### config.mk
export PLATFORM = asap7
export DESIGN_NAME = mem_wb_stage
export DESIGN_NICKNAME = d
export VERILOG_FILES = /design/src/rtl/mem_wb_stage.sv
export SDC_FILE = /design/constraint.sdc
export NUM_CORES = 1
export LEC_CHECK = 0
export ABC_AREA = 1
export BUFFER_PORTS_ARGS = -buffer_cell BUFx3_ASAP7_75t_R
export CORE_UTILIZATION = 50
export CORNER = TC
export DETAILED_ROUTE_END_ITERATION = 6
export GPL_TIMING_DRIVEN = 0
export PLACE_DENSITY = 0.72
export REMOVE_ABC_BUFFERS = 1
export SLEW_MARGIN = 15
export SYNTH_ARGS = -nofsm -noshare
export SYNTH_HDL_FRONTEND = slang
export SYNTH_SLANG_ARGS = --single-unit
### constraint.sdc
# times in ps, capacitances in fF
create_clock -name clk -period 870 [get_ports clk]
set_input_delay 43.5 -clock clk [delete_from_list [all_inputs] [get_ports clk]]
set_output_delay 43.5 -clock clk [all_outputs]
set_load 5 [all_outputs]
### src/rtl/mem_wb_stage.sv
// Memory / write-back pipeline stage: issues one dcache access per instruction,
// shapes load data, selects the write-back value and owns a small bank of CSRs.
module mem_wb_stage #(
  parameter int          CSR_COUNT = 1,
  parameter logic [11:0] CSR_BASE  = 12'h51E,
  parameter int          MAX_WAIT  = 255
) (
  input  logic                    clk,
  input  logic                    reset,
  input  logic                    in_valid,
  output logic                    in_ready,
  input  logic [31:0]             in_inst,
  input  logic [31:0]             in_pc,
  input  logic [31:0]             in_alu,
  input  logic [31:0]             in_store_data,
  input  logic [31:0]             in_rs1,
  output logic                    out_valid,
  output logic                    out_wb_en,
  output logic [4:0]              out_rd,
  output logic [31:0]             out_wb_data,
  output logic                    out_misalign,
  output logic                    out_timeout,
  output logic [32*CSR_COUNT-1:0] csr_out,
  output logic                    dcache_req_valid,
  input  logic                    dcache_req_ready,
  output logic [31:0]             dcache_addr,
  output logic [3:0]              dcache_we,
  output logic                    dcache_re,
  output logic [31:0]             dcache_din,
  input  logic                    dcache_resp_valid,
  input  logic [31:0]             dcache_dout
);
  localparam logic [6:0]  OP_LOAD   = 7'b0000011;
  localparam logic [6:0]  OP_STORE  = 7'b0100011;
  localparam logic [6:0]  OP_JAL    = 7'b1101111;
  localparam logic [6:0]  OP_JALR   = 7'b1100111;
  localparam logic [6:0]  OP_SYSTEM = 7'b1110011;
  localparam logic [6:0]  OP_OP     = 7'b0110011;
  localparam logic [6:0]  OP_IMM    = 7'b0010011;
  localparam logic [6:0]  OP_LUI    = 7'b0110111;
  localparam logic [6:0]  OP_AUIPC  = 7'b0010111;
  localparam logic [7:0]  WAIT_LAST = 8'(MAX_WAIT - 1);

  typedef enum logic [1:0] {IDLE, REQ, WAIT, DONE} state_t;
  state_t state_reg, state_next;

  logic [31:0] inst_reg, rs1_reg;
  logic [1:0]  addr_lo_reg;
  logic [7:0]  wait_cnt_reg;
  logic [31:0] out_wb_data_reg, dcache_addr_reg, dcache_din_reg;
  logic        out_wb_en_reg, out_misalign_reg, out_timeout_reg, dcache_re_reg;
  logic [3:0]  dcache_we_reg;

  // Decode of the instruction being offered, used only at the acceptance edge.
  logic [6:0]  acc_op;
  logic [2:0]  acc_f3;
  logic        acc_load, acc_store, acc_mem, acc_misalign, acc_writes_rd, acc_csrrw, acc_wb_en;
  logic [11:0] acc_csr_off;
  logic [31:0] acc_csr_prior, acc_wb_data, acc_din;
  logic [3:0]  acc_we;

  always_comb begin
    acc_op        = in_inst[6:0];
    acc_f3        = in_inst[14:12];
    acc_load      = (acc_op == OP_LOAD);
    acc_store     = (acc_op == OP_STORE);
    acc_mem       = acc_load | acc_store;
    acc_misalign  = acc_mem && ((acc_f3[1:0] == 2'b01 && in_alu[0]) ||
                                (acc_f3[1:0] == 2'b10 && in_alu[1:0] != 2'b00));
    acc_csrrw     = (acc_op == OP_SYSTEM) && (acc_f3[1:0] == 2'b01);
    acc_writes_rd = (acc_op inside {OP_LUI, OP_AUIPC, OP_JAL, OP_JALR, OP_OP, OP_IMM, OP_LOAD}) ||
                    (acc_op == OP_SYSTEM && acc_f3 != 3'b000);
    // Wrapping subtraction folds both out-of-range sides into "no index matches".
    acc_csr_off   = in_inst[31:20] - CSR_BASE;
    acc_csr_prior = '0;
    for (int i = 0; i < CSR_COUNT; i++) begin
      if (acc_csr_off == 12'(i)) acc_csr_prior = csr_out[32*i +: 32];
    end
    if (acc_op == OP_JAL || acc_op == OP_JALR) acc_wb_data = in_pc + 32'd4;
    else if (acc_csrrw)                        acc_wb_data = acc_csr_prior;
    else                                       acc_wb_data = in_alu;
    acc_wb_en = acc_writes_rd && (in_inst[11:7] != 5'd0) && !acc_misalign;
    case (acc_f3[1:0])
      2'b00:   acc_we = 4'b0001 << in_alu[1:0];
      2'b01:   acc_we = 4'b0011 << in_alu[1:0];
      default: acc_we = 4'b1111;
    endcase
    acc_din = in_store_data << {in_alu[1:0], 3'b000};
  end

  logic [31:0] ld_shift, ld_data;
  always_comb begin
    ld_shift = dcache_dout >> {addr_lo_reg, 3'b000};
    case (inst_reg[14:12])
      3'b000:  ld_data = {{24{ld_shift[7]}}, ld_shift[7:0]};
      3'b001:  ld_data = {{16{ld_shift[15]}}, ld_shift[15:0]};
      3'b100:  ld_data = {24'b0, ld_shift[7:0]};
      3'b101:  ld_data = {16'b0, ld_shift[15:0]};
      default: ld_data = ld_shift;
    endcase
  end

  always_ff @(posedge clk or negedge reset) begin
    if (!reset) state_reg <= IDLE;
    else        state_reg <= state_next;
  end

  always_comb begin
    state_next = state_reg;
    case (state_reg)
      IDLE: if (in_valid) state_next = (acc_mem && !acc_misalign) ? REQ : DONE;
      REQ:  if (dcache_req_ready) state_next = (inst_reg[6:0] == OP_STORE) ? DONE : WAIT;
      WAIT: if (dcache_resp_valid || wait_cnt_reg == WAIT_LAST) state_next = DONE;
      DONE: state_next = IDLE;
      default: state_next = IDLE;
    endcase
  end

  always_ff @(posedge clk or negedge reset) begin
    if (!reset) begin
      inst_reg         <= '0;
      rs1_reg          <= '0;
      addr_lo_reg      <= '0;
      wait_cnt_reg     <= '0;
      out_wb_data_reg  <= '0;
      out_wb_en_reg    <= 1'b0;
      out_misalign_reg <= 1'b0;
      out_timeout_reg  <= 1'b0;
      dcache_addr_reg  <= '0;
      dcache_din_reg   <= '0;
      dcache_we_reg    <= '0;
      dcache_re_reg    <= 1'b0;
    end else begin
      case (state_reg)
        IDLE: if (in_valid) begin
          inst_reg    <= in_inst;
          rs1_reg     <= in_rs1;
          addr_lo_reg <= in_alu[1:0];
          if (acc_mem && !acc_misalign) begin
            dcache_addr_reg <= {in_alu[31:2], 2'b00};
            dcache_din_reg  <= acc_din;
            dcache_we_reg   <= acc_store ? acc_we : 4'b0000;
            dcache_re_reg   <= acc_load;
          end else begin
            out_wb_data_reg  <= acc_wb_data;
            out_wb_en_reg    <= acc_wb_en;
            out_misalign_reg <= acc_misalign;
          end
        end
        REQ: if (dcache_req_ready) begin
          dcache_we_reg <= '0;
          dcache_re_reg <= 1'b0;
          wait_cnt_reg  <= '0;
        end
        WAIT: begin
          // A response in the final wait cycle takes priority over the timeout.
          if (dcache_resp_valid) begin
            out_wb_data_reg <= ld_data;
            out_wb_en_reg   <= (inst_reg[11:7] != 5'd0);
          end else if (wait_cnt_reg == WAIT_LAST) begin
            out_timeout_reg <= 1'b1;
            out_wb_data_reg <= '0;
          end else begin
            wait_cnt_reg <= wait_cnt_reg + 8'd1;
          end
        end
        DONE: begin
          out_wb_en_reg    <= 1'b0;
          out_misalign_reg <= 1'b0;
          out_timeout_reg  <= 1'b0;
        end
        default: ;
      endcase
    end
  end

  // CSR write lands on the edge leaving DONE, so DONE still shows the prior value.
  logic        done_csrrw;
  logic [11:0] done_csr_off;
  assign done_csrrw   = (state_reg == DONE) && (inst_reg[6:0] == OP_SYSTEM) && (inst_reg[13:12] == 2'b01);
  assign done_csr_off = inst_reg[31:20] - CSR_BASE;

  generate
    for (genvar gi = 0; gi < CSR_COUNT; gi++) begin : g_csr
      logic [31:0] csr_reg;
      always_ff @(posedge clk or negedge reset) begin
        if (!reset) csr_reg <= '0;
        else if (done_csrrw && done_csr_off == 12'(gi))
          csr_reg <= inst_reg[14] ? {27'b0, inst_reg[19:15]} : rs1_reg;
      end
      assign csr_out[32*gi +: 32] = csr_reg;
    end
  endgenerate

  assign in_ready         = (state_reg == IDLE);
  assign out_valid        = (state_reg == DONE);
  assign dcache_req_valid = (state_reg == REQ);
  assign out_wb_en        = out_wb_en_reg;
  assign out_rd           = inst_reg[11:7];
  assign out_wb_data      = out_wb_data_reg;
  assign out_misalign     = out_misalign_reg;
  assign out_timeout      = out_timeout_reg;
  assign dcache_addr      = dcache_addr_reg;
  assign dcache_we        = dcache_we_reg;
  assign dcache_re        = dcache_re_reg;
  assign dcache_din       = dcache_din_reg;
endmodule

Word level (Yosys, flattened, before mapping)
Index checks and enable logic that the tools add are counted.
Widths: inputs -> output; s select.
{"block": "totals", "in_bits": 197, "word_cells": 135, "rom_bits": 0, "ramBits": 0, "out_inout_bits": 144, "mem_count": 0, "regBits": 210, "latch_bits": 0}
{"block": "op_classes", "shifts": 4, "div_mod_pow": 0, "n_mux": 40, "order_cmp": 0, "bitwise_logic": 1, "add_sub_neg": 4, "n_mul": 0, "reduce_logical": 41, "eq_ne": 31}
{"op": "$mux 32", "n": 8}
{"op": "$pmux 32 s4", "n": 1}
{"op": "$pmux 32 s2", "n": 1}
{"op": "$add 32x3->32 const B", "n": 1}
{"op": "$shl 32x5->32", "n": 1}
{"op": "$shr 32x5->32", "n": 1}
{"op": "$eq 7x6->1 const B", "n": 4}
{"op": "$eq 7x7->1 const B", "n": 4}
{"op": "$logic_not 12->1", "n": 2}
{"op": "$mux 8", "n": 3}
{"op": "$sub 12x11->12 const B", "n": 2}
{"op": "$mux 4", "n": 4}
{"op": "$pmux 4 s2", "n": 2}
{"op": "$pmux 8 s2", "n": 1}
{"op": "$reduce_and 4->1", "n": 4}
{"op": "$eq 7x5->1 const B", "n": 2}
{"op": "$ne 2x2->1 const B", "n": 7}
{"op": "$reduce_and 3->1", "n": 4}
{"op": "$reduce_bool 2->1", "n": 6}
{"op": "$logic_and 1x1->1", "n": 11}
{"op": "$mux 1", "n": 11}
{"op": "$reduce_bool 5->1", "n": 2}
{"op": "$add 8x1->8 const B", "n": 1}
{"op": "$eq 8x8->1 const B", "n": 1}
{"op": "other kinds (21)", "n": 37}

Logic depth before layout (Yosys ltp)
Gate-level depths: netlist of run 1.
{"block": "depth", "depth_word": 9, "depth_mapped": 11, "depth_no_buf": 10}

Worst setup path after synthesis of run 1
No wires, ideal clock.
{"block": "synth_path", "path_type": "reg2reg", "startpoint": "register addr_lo_reg[0]", "endpoint": "register out_wb_data_reg[22], in the netlist out_wb_data[22]", "setup_slack_ps": 572.7, "setup_time_ps": 23.3, "period_less_slack_ps": 297.3, "arrival_time_ps": 274.0, "path_stages_with_launch": 12, "required_time_ps": 846.7, "n_path_buf": 2, "cell_sequence": "DFFASRHQNx1 BUFx6f NOR2x2 NOR2x2 INVx3 NAND2x2 AOI21x1 NOR2x2 BUFx12f AOI21x1 NOR2x1 AOI21x1"}
{"block": "synth_between", "elab_chain_len": 4}
{"item": "start: declaration", "line_no": "48", "rtl": "logic [1:0] addr_lo_reg;"}
{"item": "start signal: assignment", "line_no": "138", "rtl": "addr_lo_reg <= in_alu[1:0];"}
{"item": "$shr 32x5->32", "line_no": "93", "rtl": "ld_shift = dcache_dout >> {addr_lo_reg, 3'b000};"}
{"item": "$pmux 32 s4", "line_no": "94", "rtl": "case (inst_reg[14:12])"}
{"item": "$mux 32", "line_no": "157", "rtl": "if (dcache_resp_valid) begin"}
{"item": "$pmux 32 s2", "line_no": "134", "rtl": "case (state_reg)"}
{"item": "end signal: assignment", "line_no": "145", "rtl": "out_wb_data_reg <= acc_wb_data;"}
{"item": "end signal: assignment", "line_no": "158", "rtl": "out_wb_data_reg <= ld_data;"}
{"item": "end: declaration", "line_no": "50", "rtl": "logic [31:0] out_wb_data_reg, dcache_addr_reg, dcache_din_reg;"}
Every way passes these cells.
A chain may end at the register's enable or synchronous reset.

Worst setup path in the final report of run 1
{"block": "layout_path", "startpoint": "register addr_lo_reg[0]", "endpoint": "register out_wb_data_reg[30], in the netlist out_wb_data[30]"}
Same word-level chain as after synthesis.

==> metrics.md, run 1 <==
| Metric | Value |
|---|---|
| Crit. End Element | flip-flop |
| Avg WL per Cell | 2.159 um |
| Final instance area | 288.7 um2 |
| Max VDD drop | 2461 uV |
| Switching part of the total | 39.72% |
| Grt M3 use | 29.80% |
| Post-route ant nets | 0 |
| M4 usage | 4.209% |
| Synthesized area | 209.6 um2 |
| Pwr/cell area | 5469 nW/um2 |
| Relative slew slack | 29.10% |
| Worst hold path class | in -> reg |
| Setup violators final | 0 |
| GRT Overall Usage | 14.00% |
| DR iter-0 viols | 404 |
| Die Width | 22.47 um |
| Seq cells post-synth | 210 |
| Core area | 413.3 um2 |
| Reg power frac | 29.2% |
| Synth cell types | 40 |
| Via Count | 18390 |
| Cell Chain, Critical Path | INVx2 > OAI21x1 > AOI21x1 > NOR2x2 > AOI21x1 > NOR2x1 > AOI21x1 > BUFx2 |
| Most used cell, CP | AOI21x1 |
| FMAX | 1991 MHz |
| CP peak stage delay | 124 ps |
| Area grow syn2layout | 37.76% |
| Asr flop ratio synth | 100.0% |
| Post-CTS Hold Buffers | 382 |
| Compound-Gate Fraction of Synth Area | 25.27% |
| Max Cap Viol | 0 |
| Hold-critical path depth | 6 |
| I/O pin cnt | 341 |
| Critical Path AT | 587 ps |
| Critical-path maximum fanout | 44 |
| Top_reg_cell synth | DFFASRHQNx1 |
| CTS Buf Count | 27 |
| Internal power | 951.6 uW |
| CP Data Required Time | 954 ps |
| Pre-Repair DR Iteration Count | 4 |
| Worst slew pin tran | 226.9 ps |
| Number of global-route vias before repair | 17320 |
| Logic gate share of total power | 53.9% |
| GPL Wtd Cong | 0.5817 |
| Maximum clock insertion buffer count | 3 |
| Synthesized instance count | 1672 |
| Setup TNS Final | 0 ps |
| Initial Util | 50.70% |
| Crit path time final | 502.3 ps |
| CTS tree | done |
| Hold Fails Final Rpt | 0 |
| Detailed Route WL | 5934 um |
| Largest family of logic cells by synthesized area | simple AND/OR/NAND/NOR gates |
| First-pass GRT wire length | 9117 um |
| Clk pwr share | 16.9% |
| Clock transition at the registers of the reported paths | 18 ps |
| Share of layout cells above drive strength 1 | 38.75% |
| PortBufs | 338 |
| M2 GRT Util | 30.74% |
| Most common cell after layout, fill and taps aside | BUFx2 |
| Post-CTS Repair Setup Buffers | 0 |
| Kind of critical path | reg -> reg |
| Largest net degree at the start of global routing | 87 |
| Clk root buf | BUFx4 |
| Htree depth | 1 |
| Worst path bufs/invs | 2 |
| Diodes inserted | 0 |
| # DRC | 0 |
| DR WL M4 | 737 um |
| Final hold slack | 5.823 ps |
| Die area | 505.0 um2 |
| Row count | 75 |
| Crit-path leading delay family | buffers and inverters |
| Placed cell areas | 252.5 um2 |
| Final Max Slew Viols | 0 |
| Commonest non-fill, non-tap cells in the layout | BUFx2 (392), BUFx3 (337), NOR2x1 (280) |
| Final HPWL DP | 4336 um |
| Clock sinks | 210 |
| Worst path slowest cell | DFFASRHQNx1 |
| Final Cycle Share | 57.74% |
| M3 Wirelength | 3004 um |
| Wl on M2 | 1957 um |
| Nets | 2777 |
| Leak | 239.6 nW |
| Chip height | 22.47 um |
| Drt via density | 6.690 |
| GRT overflow | 0 |
| Reg2Reg Depth | 8 |
| Syn Area/Cell | 0.1253 um2 |
| Post-synthesis sequential area ratio | 37.99% |
| Clock skew | 9.279 ps |
| GRT busiest layer | M2 |
| Simple-gate share of the synthesized area | 26.92% |
| Status | finished, final reports clean |
| Net Sw Power | 627.1 uW |
| Adder-Cell Fraction of Synth Area | 0% |
| Worst-Skew Late Latency | 104 ps |
| XOR/XNOR share of the synthesized area | 0.6122% |
| RSZ-0062 raised after global routing | false |
| WP depth | 8 |
| CP Launch Type | flip-flop |
| Synth warn | 1 |
-- final timing paths --
path	slack (ps)	to	startpoint
min in group asynchronous	9	out_wb_data[18]	reset
hold / removal	6	out_wb_data[9]	in_alu[9]
setup / recovery	368	out_wb_data[30]	addr_lo_reg[0]
setup reg to reg	368	out_wb_data[30]	addr_lo_reg[0]
hold reg to reg	58	out_timeout	out_timeout
max in group asynchronous	784	csr_out[27]	reset
-- metrics by stage --
| step | std cells | total power [mW] | setup WS, ps | util (%) |
|---|---|---|---|---|
| 2_1_floorplan | 1779 | 1.037 | -90.31 | - |
| 3_3_place_gp | 2267 | 1.214 | -276.8 | 58.99 |
| 3_5_place_dp | 2311 | 1.221 | 366.8 | 61.08 |
| 4_1_cts | 2741 | 1.574 | 380.1 | 69.63 |
| 5_1_grt | 2749 | 1.634 | 348.2 | 69.84 |
| 6_report | 2749 | 1.579 | 367.7 | 69.84 |
-- logic make-up (layout without fill, tap and decap cells) --
logic type	count (synthesis)	after routing
AO/OA/AOI/OAI	504	504
buffers and inverters	337	1054
AND/OR/NAND/NOR	611	611
other	2	212
XOR/XNOR	8	8
flip-flops	210	210
-- worst reg2reg max path, stage delays in order (launching register included) --
cell,delay [ps]
DFFASRHQNx1,124
INVx2,123
OAI21x1,45
AOI21x1,49
NOR2x2,60
AOI21x1,35
NOR2x1,18
AOI21x1,12
BUFx2,19
-- power by group through the flow --
stage          registers, mW  logic [mW]  clock network [mW]
3_5_place_dp           0.465       0.756                   0
6_report               0.461       0.851               0.267
2_1_floorplan          0.453       0.584                   0
3_3_place_gp           0.465       0.749                   0
5_1_grt                0.466       0.889               0.279
4_1_cts                0.460       0.846               0.268
-- Yosys cell counts, types with 16 or more instances --
cell type	instances	share of area, %
NOR2x1	280	12
INVx1	228	4.8
BUFx2	68	2.4
OR2x2	38	1.6
AOI21x1	107	6.0
OA211x2	16	0.89
OR3x1	27	1.1
AO21x1	197	8.2
NAND3x1	21	1.6
NAND2x1	111	4.6
OA21x2	22	1.1
AND2x2	82	3.4
BUFx3	21	0.88
AND3x1	26	1.1
DFFASRHQNx1	210	38
OAI21x1	147	8.2
-- layout make-up --
type	instances	area (um2)
fill	2095	124.6
multi-input combinational	1123	110.6
sequential	210	79.61
timing repair buffer	772	67.00
inverter	234	10.41
tie	212	9.273
clock buffer	45	7.115
tap	150	4.374
clock inverter	3	0.2770
-- layer usage --
layer | up-vias | part of all wire [%]
M1 | 6943 | -
M6 | 0 | 0.017
M3 | 1255 | 51
M7 | - | 0
M4 | 226 | 12
M2 | 9966 | 33
M5 | 2 | 3.9
No activity file was read; power rests on OpenSTA's default activity.
==> inputs of run 2 (changes only) <==
--- a/config.mk
+++ b/config.mk
@@ -5,13 +5,13 @@
 export SDC_FILE = /design/constraint.sdc
 export NUM_CORES = 1
 export LEC_CHECK = 0
-export ABC_AREA = 1
+export ABC_AREA = 0
 export BUFFER_PORTS_ARGS = -buffer_cell BUFx3_ASAP7_75t_R
 export CORE_UTILIZATION = 50
 export CORNER = TC
 export DETAILED_ROUTE_END_ITERATION = 6
 export GPL_TIMING_DRIVEN = 0
-export PLACE_DENSITY = 0.72
+export PLACE_DENSITY = 0.76
 export REMOVE_ABC_BUFFERS = 1
 export SLEW_MARGIN = 15
 export SYNTH_ARGS = -nofsm -noshare
==> constraint.sdc (replaced) <==
# times in ps, capacitances in fF
create_clock -name clk -period 445 [get_ports clk]
set_input_delay 22.25 -clock clk [delete_from_list [all_inputs] [get_ports clk]]
set_output_delay 22.25 -clock clk [all_outputs]
set_load 5 [all_outputs]
==> metrics.md, run 2 <==
| Metric | Value |
|---|---|
| Die Width | 21.17 um (-5.8%) |
| RSZ-0062 raised after global routing | false |
| Die area | 448.2 um2 (-11%) |
| GPL Wtd Cong | 0.6215 (+6.8%) |
| Detailed Route WL | 6220 um (+4.8%) |
| Reg2Reg Depth | 7 (-1) |
| Synth cell types | 40 (unchanged) |
| Maximum clock insertion buffer count | 3 (unchanged) |
| WP depth | 7 (-1) |
| Final instance area | 275.3 um2 (-4.6%) |
| Clock skew | 7.166 ps (-2.113 ps) |
| Adder-Cell Fraction of Synth Area | 0% (unchanged) |
| Placed cell areas | 223.4 um2 (-12%) |
| Worst path bufs/invs | 2 (unchanged) |
| Synthesized instance count | 1364 (-18%) |
| Switching part of the total | 37.38% (-2.3 points) |
| Initial Util | 50.87% (+0.17 points) |
| PortBufs | 338 (unchanged) |
| Post-synth top cells | DFFASRHQNx1 (210), INVx1 (199), AO21x1 (195) |
| Worst slew pin tran | 239.4 ps (+12.49 ps) |
| Clock sinks | 210 (unchanged) |
| Largest family of logic cells by synthesized area | compound AO/OA/AOI/OAI gates |
| Synth warn | 1 (unchanged) |
| Kind of critical path | reg -> reg |
| Logic gate share of total power | 51.1% (-2.8 points) |
| Area leader, netlist | DFFASRHQNx1 |
| Hold-critical path depth | 6 (unchanged) |
| CP peak stage delay | 105 ps (-20 ps) |
| Count leader, synth | DFFASRHQNx1 |
| Synth area leaders | DFFASRHQNx1 (43%), AO21x1 (9.3%), AND2x2 (5.8%) |
| I/O pin cnt | 341 (unchanged) |
| Post-synthesis sequential area ratio | 43.32% (+5.3 points) |
| CTS tree | done |
| Final Max Slew Viols | 0 (unchanged) |
| Row count | 70 (-6.7%) |
| Critical Path AT | 500 ps (-87 ps) |
| Simple-gate share of the synthesized area | 19.60% (-7.3 points) |
| Setup violators final | 0 (unchanged) |
| Crit path time final | 418.5 ps (-83.83 ps) |
| Seq cells post-synth | 210 (unchanged) |
| Pwr/cell area | 9840 nW/um2 (+80%) |
| Final Cycle Share | 94.04% (+36 points) |
| Clk root buf | BUFx4 |
| Reg power frac | 29.9% (+0.7 points) |
| GRT overflow | 0 (unchanged) |
| Synthesized area | 183.8 um2 (-12%) |
| Nets | 2668 (-3.9%) |
| Most common cell after layout, fill and taps aside | BUFx2 |
| Worst min-delay path endpoint | dcache_din[5] |
| First-pass GRT wire length | 8569 um (-6.0%) |
| Cell Chain, Critical Path | INVx3 > AO211x2 > AND5x2 > AO21x2 > AO21x1 > AO221x1 > BUFx2 |
| Worst-Skew Late Latency | 102 ps (-2 ps) |
| Hold_sp | in_store_data[5] |
| Drt via density | 7.219 (+7.9%) |
| XOR/XNOR share of the synthesized area | 2.356% (+1.7 points) |
| Syn Area/Cell | 0.1347 um2 (+7.5%) |
| Compound-Gate Fraction of Synth Area | 25.88% (+0.61 points) |
| Worst path slowest cell | DFFASRHQNx1 |
| Max Cap Viol | 0 (unchanged) |
| Area grow syn2layout | 49.82% |
| CTS Buf Count | 27 (unchanged) |
| GRT Overall Usage | 14.85% (+0.86 points) |
| Crit. End Element | flip-flop |
| Yosys top cell area share | 43.32% (+5.3 points) |
| Top_reg_cell synth | DFFASRHQNx1 |
| R2R setup slack | 27 ps (-341 ps) |
| Critical-path maximum fanout | 26 (-41%) |
| Hold Fails Final Rpt | 0 (unchanged) |
| FMAX | 2390 MHz (+20%) |
| Clock transition at the registers of the reported paths | 16 ps (-2 ps) |
| Clk pwr share | 18.9% (+2.0 points) |
| Asr flop ratio synth | 100.0% (unchanged) |
| # DRC | 0 (unchanged) |
| Htree depth | 1 (unchanged) |
| Final HPWL DP | 3903 um (-10%) |
| Post-route ant nets | 0 (unchanged) |
| Status | finished, final reports clean |
| CP Launch Type | flip-flop |
| Avg WL per Cell | 2.366 um (+9.6%) |
| Via Count | 18980 (+3.2%) |
| Pre-Repair DR Iteration Count | 6 (+2) |
| Largest net degree at the start of global routing | 90 (+3.4%) |
| Leak | 232.3 nW (-3.0%) |
| DR iter-0 viols | 471 (+17%) |
| Core area | 361.3 um2 (-13%) |
| Max VDD drop | 3558 uV (+45%) |
| CP Data Required Time | 526 ps (-428 ps) |
| Worst hold path class | in -> reg |
| Number of global-route vias before repair | 16070 (-7.2%) |
| Relative slew slack | 25.20% (-3.9 points) |
| Crit-path leading delay family | compound AO/OA/AOI/OAI gates |
| Final hold slack | 5.750 ps (-0.07299 ps) |
| End of the worst register-to-register path | out_wb_data[28] |
| Commonest non-fill, non-tap cells in the layout | BUFx2 (598), BUFx3 (344), DFFASRHQNx1 (210), TIEHIx1 (210), INVx1 (197) |
| Net Sw Power | 1.013 mW (+61%) |
| Share of layout cells above drive strength 1 | 50.70% (+12 points) |
| Chip height | 21.17 um (-5.8%) |
| Diodes inserted | 0 (unchanged) |
| Internal power | 1.696 mW (+78%) |
| Reg2reg start | addr_lo_reg[0] |
==> run 2: cell types whose count changed in the layout (fill, tap and decap cells not counted), sizes merged, moves of 27 or more <==
cell / delta
AND2: +40
AO221: +35
AOI21: -73
BUF: +191
INV: -36
NAND2: -78
NOR2: -223
OAI21: -101
OR3: +32
OR4: +27
==> run 2: cell families after synthesis <==
| group | after synthesis |
|---|---|
| simple gates | 394 |
| compound gates | 436 |
| buf+inv | 295 |
| flops | 210 |
| other cells | 2 |
| xor+xnor | 27 |
==> run 2: repair_timing <==
| action | in CTS | in global routing |
|---|---|---|
| endpoints found under the hold margin | 386 | 117 |
| setup endpoints to repair | 81 | 21 |
| setup buffers | 0 | 8 |
| pin swaps | 0 | 0 |
| hold buffers | 408 | 185 |
==> run 2: how the worst max path moves through the flow <==
stage          slack [ps]              end            from
3_3_place_gp         -241       rs1_reg[2]    state_reg[1]
6_report               27  out_wb_data[28]  addr_lo_reg[0]
2_1_floorplan        -140     inst_reg[14]    state_reg[1]
3_5_place_dp          -51  out_wb_data[30]  addr_lo_reg[0]
5_1_grt                13  out_wb_data[29]  addr_lo_reg[0]
4_1_cts                 3    dcache_din[2]    state_reg[1]
==> run 2: cell type report <==
cell class / instances / area [um2]
Tap cell: 140 / 4.082
Clock inverter: 2 / 0.3937
Fill cell: 1667 / 85.95
Inverter: 200 / 8.806
Timing Repair Buffer: 963 / 78.03
Sequential cell: 210 / 79.61
Multi-Input combinational cell: 857 / 88.02
Clock buffer: 45 / 7.130
Tie cell: 212 / 9.273
==> run 2: layer usage <==
metal	part of all wire, %	wire length, um	vias up	GRT usage, %
M4	16	977	380	4.914
M2	30	1843	9895	32.87
M1	-	-	6656	-
M6	0	0	0	0
M3	49	3032	2046	29.78
M5	5.9	367	2	5.501
M7	0	0	-	0
==> run 2: stage by stage <==
stage	setup TNS [ps]	utilization (%)	power (mW)	cells	worst slack [ps]
after global placement	-26587	60.67	1.902	1957	-240.9
after CTS	0	72.20	2.579	2434	3.490
after floorplan	-10653	-	1.613	1479	-139.7
final	0	76.21	2.709	2629	26.53
after global routing	0	76.21	2.782	2629	13.36
after detailed placement	-2123	61.82	1.916	1979	-51.28
==> run 2: worst reg2reg max path, stage delays in order (launching register included) <==
cell and delay [ps]:
DFFASRHQNx1 105, INVx3 60, AO211x2 52, AND5x2 56, AO21x2 47, AO21x1 31
AO221x1 28, BUFx2 20
==> run 2: power groups by stage <==
| stage | Combinational [mW] | Sequential, mW | Clock [mW] |
|---|---|---|---|
| finish | 1.39 | 0.810 | 0.513 |
| global route | 1.43 | 0.819 | 0.534 |
| CTS | 1.25 | 0.819 | 0.512 |
| detailed placement | 1.09 | 0.829 | 0 |
| global placement | 1.08 | 0.826 | 0 |
| floorplan | 0.804 | 0.809 | 0 |
==> inputs of run 3 (changes only) <==
==> constraint.sdc (replaced) <==
# times in ps, capacitances in fF
create_clock -name clk -period 380 [get_ports clk]
set_input_delay 19 -clock clk [delete_from_list [all_inputs] [get_ports clk]]
set_output_delay 19 -clock clk [all_outputs]
set_load 5 [all_outputs]
==> metrics.md, run 3 (synthesis gave the netlist of run 2 again) <==
| Metric | Value |
|---|---|
| Failing checks | negative setup slack |
| Commonest non-fill, non-tap cells in the layout | BUFx2 (633), BUFx3 (345), DFFASRHQNx1 (210), TIEHIx1 (210), INVx1 (197) |
| I/O pin cnt | 341 (unchanged) |
| Worst-Skew Late Latency | 103 ps (about the same) |
| Worst hold path class | in -> reg |
| Placement-stage worst setup slack | -116.3 ps (-65.00 ps) |
| Internal power | 1.983 mW (+17%) |
| Logic gate share of total power | 51.4% (+0.3 points) |
| Largest net degree at the start of global routing | 90 (unchanged) |
| Post-route ant nets | 0 (unchanged) |
| Worst path bufs/invs | 1 (-1) |
| Clock transition at the registers of the reported paths | 16 ps (about the same) |
| Kind of critical path | reg -> reg |
| Worst slew pin tran | 215.4 ps (-23.96 ps) |
| FMAX | 2584 MHz (+8.1%) |
| Area grow syn2layout | 51.30% |
| Reg power frac | 29.6% (-0.3 points) |
| CP Launch Type | flip-flop |
| Pwr/cell area | 11400 nW/um2 (+16%) |
| Max VDD drop | 4221 uV (+19%) |
| GPL Wtd Cong | 0.6215 (unchanged) |
| CTS tree | done |
| CP peak stage delay | 87 ps (-18 ps) |
| Share of layout cells above drive strength 1 | 51.49% (+0.78 points) |
| Net Sw Power | 1.187 mW (+17%) |
| Die area | 448.2 um2 (unchanged) |
| Detailed Route WL | 6251 um (+0.50%) |
| Clock sinks | 210 (unchanged) |
| Max Cap Viol | 0 (unchanged) |
| Leak | 234.6 nW (+0.98%) |
| GRT overflow | 0 (unchanged) |
| Clk pwr share | 19.0% (about the same) |
| Avg WL per Cell | 2.346 um (-0.86%) |
| CP Data Required Time | 464 ps (-62 ps) |
| Worst path slowest cell | OR2x4 |
| Htree depth | 1 (unchanged) |
| Relative slew slack | 32.68% (+7.5 points) |
| Switching part of the total | 37.44% (+0.059 points) |
| Crit path time final | 387.0 ps (-31.43 ps) |
| RSZ-0062 raised after global routing | true |
| Final Cycle Share | 101.9% (+7.8 points) |
| Nets | 2704 (+1.3%) |
| DR iter-0 viols | 587 (+25%) |
| Final HPWL DP | 3903 um (unchanged) |
| Most common cell after layout, fill and taps aside | BUFx2 |
| Clock skew | 8.319 ps (+1.153 ps) |
| Setup TNS Final | -9.268 ps (-9.268 ps) |
| Drt via density | 7.132 (-1.2%) |
| Crit-path leading delay family | simple AND/OR/NAND/NOR gates |
| Placed Cells | 1979 (unchanged) |
| Row count | 70 (unchanged) |
| Crit. End Element | flip-flop |
| Via Count | 19010 (+0.15%) |
| Chip height | 21.17 um (unchanged) |
| Critical-path maximum fanout | 62 (+140%) |
| Finished Layout Cells | 2665 (+1.4%) |
| Initial Util | 50.87% (unchanged) |
| Status | complete, but fails checks |
| Setup violators final | 2 (+2) |
| Fin worst setup slack | -7.039 ps (-33.57 ps) |
| CTS Buf Count | 27 (unchanged) |
| Cell Chain, Critical Path | AND2x2 > NAND2x2 > OR2x4 > AO221x1 > BUFx2 > OA21x2 |
| Critical Path AT | 471 ps (-29 ps) |
| GRT Overall Usage | 14.85% (about the same) |
| Hold Fails Final Rpt | 0 (unchanged) |
| Diodes inserted | 0 (unchanged) |
| Maximum clock insertion buffer count | 3 (unchanged) |
| Core area | 361.3 um2 (unchanged) |
| Number of global-route vias before repair | 16170 (+0.60%) |
| Final Max Slew Viols | 0 (unchanged) |
| First-pass GRT wire length | 8578 um (+0.11%) |
| Pre-Repair DR Iteration Count | 4 (-2) |
| PortBufs | 338 (unchanged) |
| Die Width | 21.17 um (unchanged) |
| # DRC | 0 (unchanged) |
| Clk root buf | BUFx4 |
==> run 3: cell count changes in the layout (fill, tap and decap cells not counted), sizes merged <==
cell and change:
BUF +36
==> run 3: routing by layer <==
layer	vias up	global-route usage [%]	routed length, um
M1	6728	-	-
M2	9830	33.10	1847
M3	2052	29.75	3064
M4	392	4.759	965
M5	4	5.438	367
M6	2	0	3
M7	-	0	3
==> run 3: cell type report <==
cell class / count / area, um2
Clock inverter: 2 / 0.3937
Clock buffer: 45 / 7.130
Multi-Input combinational cell: 857 / 88.09
Inverter: 200 / 8.806
Sequential cell: 210 / 79.61
Timing Repair Buffer: 999 / 80.67
Tap cell: 140 / 4.082
Fill cell: 1621 / 83.24
Tie cell: 212 / 9.273
==> run 3: metrics by stage <==
step,hold WS [ps],power (mW),utilization [%],instance area (um2)
2_1_floorplan,-2.163,1.889,-,185.6
3_3_place_gp,42.28,2.227,60.67,219.2
3_5_place_dp,32.50,2.244,61.82,223.4
4_1_cts,-42.09,3.026,72.37,261.5
5_1_grt,0.4990,3.255,76.96,278.1
6_report,4.187,3.171,76.96,278.1
==> run 3: power by group through the flow <==
stage	logic [mW]	clock network [mW]	registers [mW]
finish	1.63	0.603	0.939
global route	1.68	0.626	0.948
CTS	1.49	0.599	0.939
detailed placement	1.27	0	0.971
global placement	1.26	0	0.968
floorplan	0.942	0	0.948
==> run 3: repair_timing <==
item / in CTS / in global routing
pin swaps: 0 / 1
setup buffers: 6 / 3
endpoints found under the hold margin: 388 / 126
hold buffers: 409 / 219
endpoints found under the setup margin: 101 / 30
==> run 3: worst reg2reg max path, stage delays in order (launching register included) <==
cell and delay [ps]:
DFFASRHQNx1 68, AND2x2 34, NAND2x2 51, OR2x4 91
AO221x1 83, BUFx2 22, OA21x2 21
==> run 3: final timing paths <==
path	startpoint	endpoint	slack (ps)	depth (start not counted)
setup / recovery	state_reg[1]	dcache_din[20]	-7	6
hold / removal	dcache_resp_valid	out_timeout	4	6
setup reg to reg	state_reg[1]	dcache_din[20]	-7	6
hold reg to reg	dcache_din[11]	dcache_din[11]	57	1
max in group asynchronous	reset	rs1_reg[5]	225	7
min in group asynchronous	reset	out_wb_data[23]	12	6
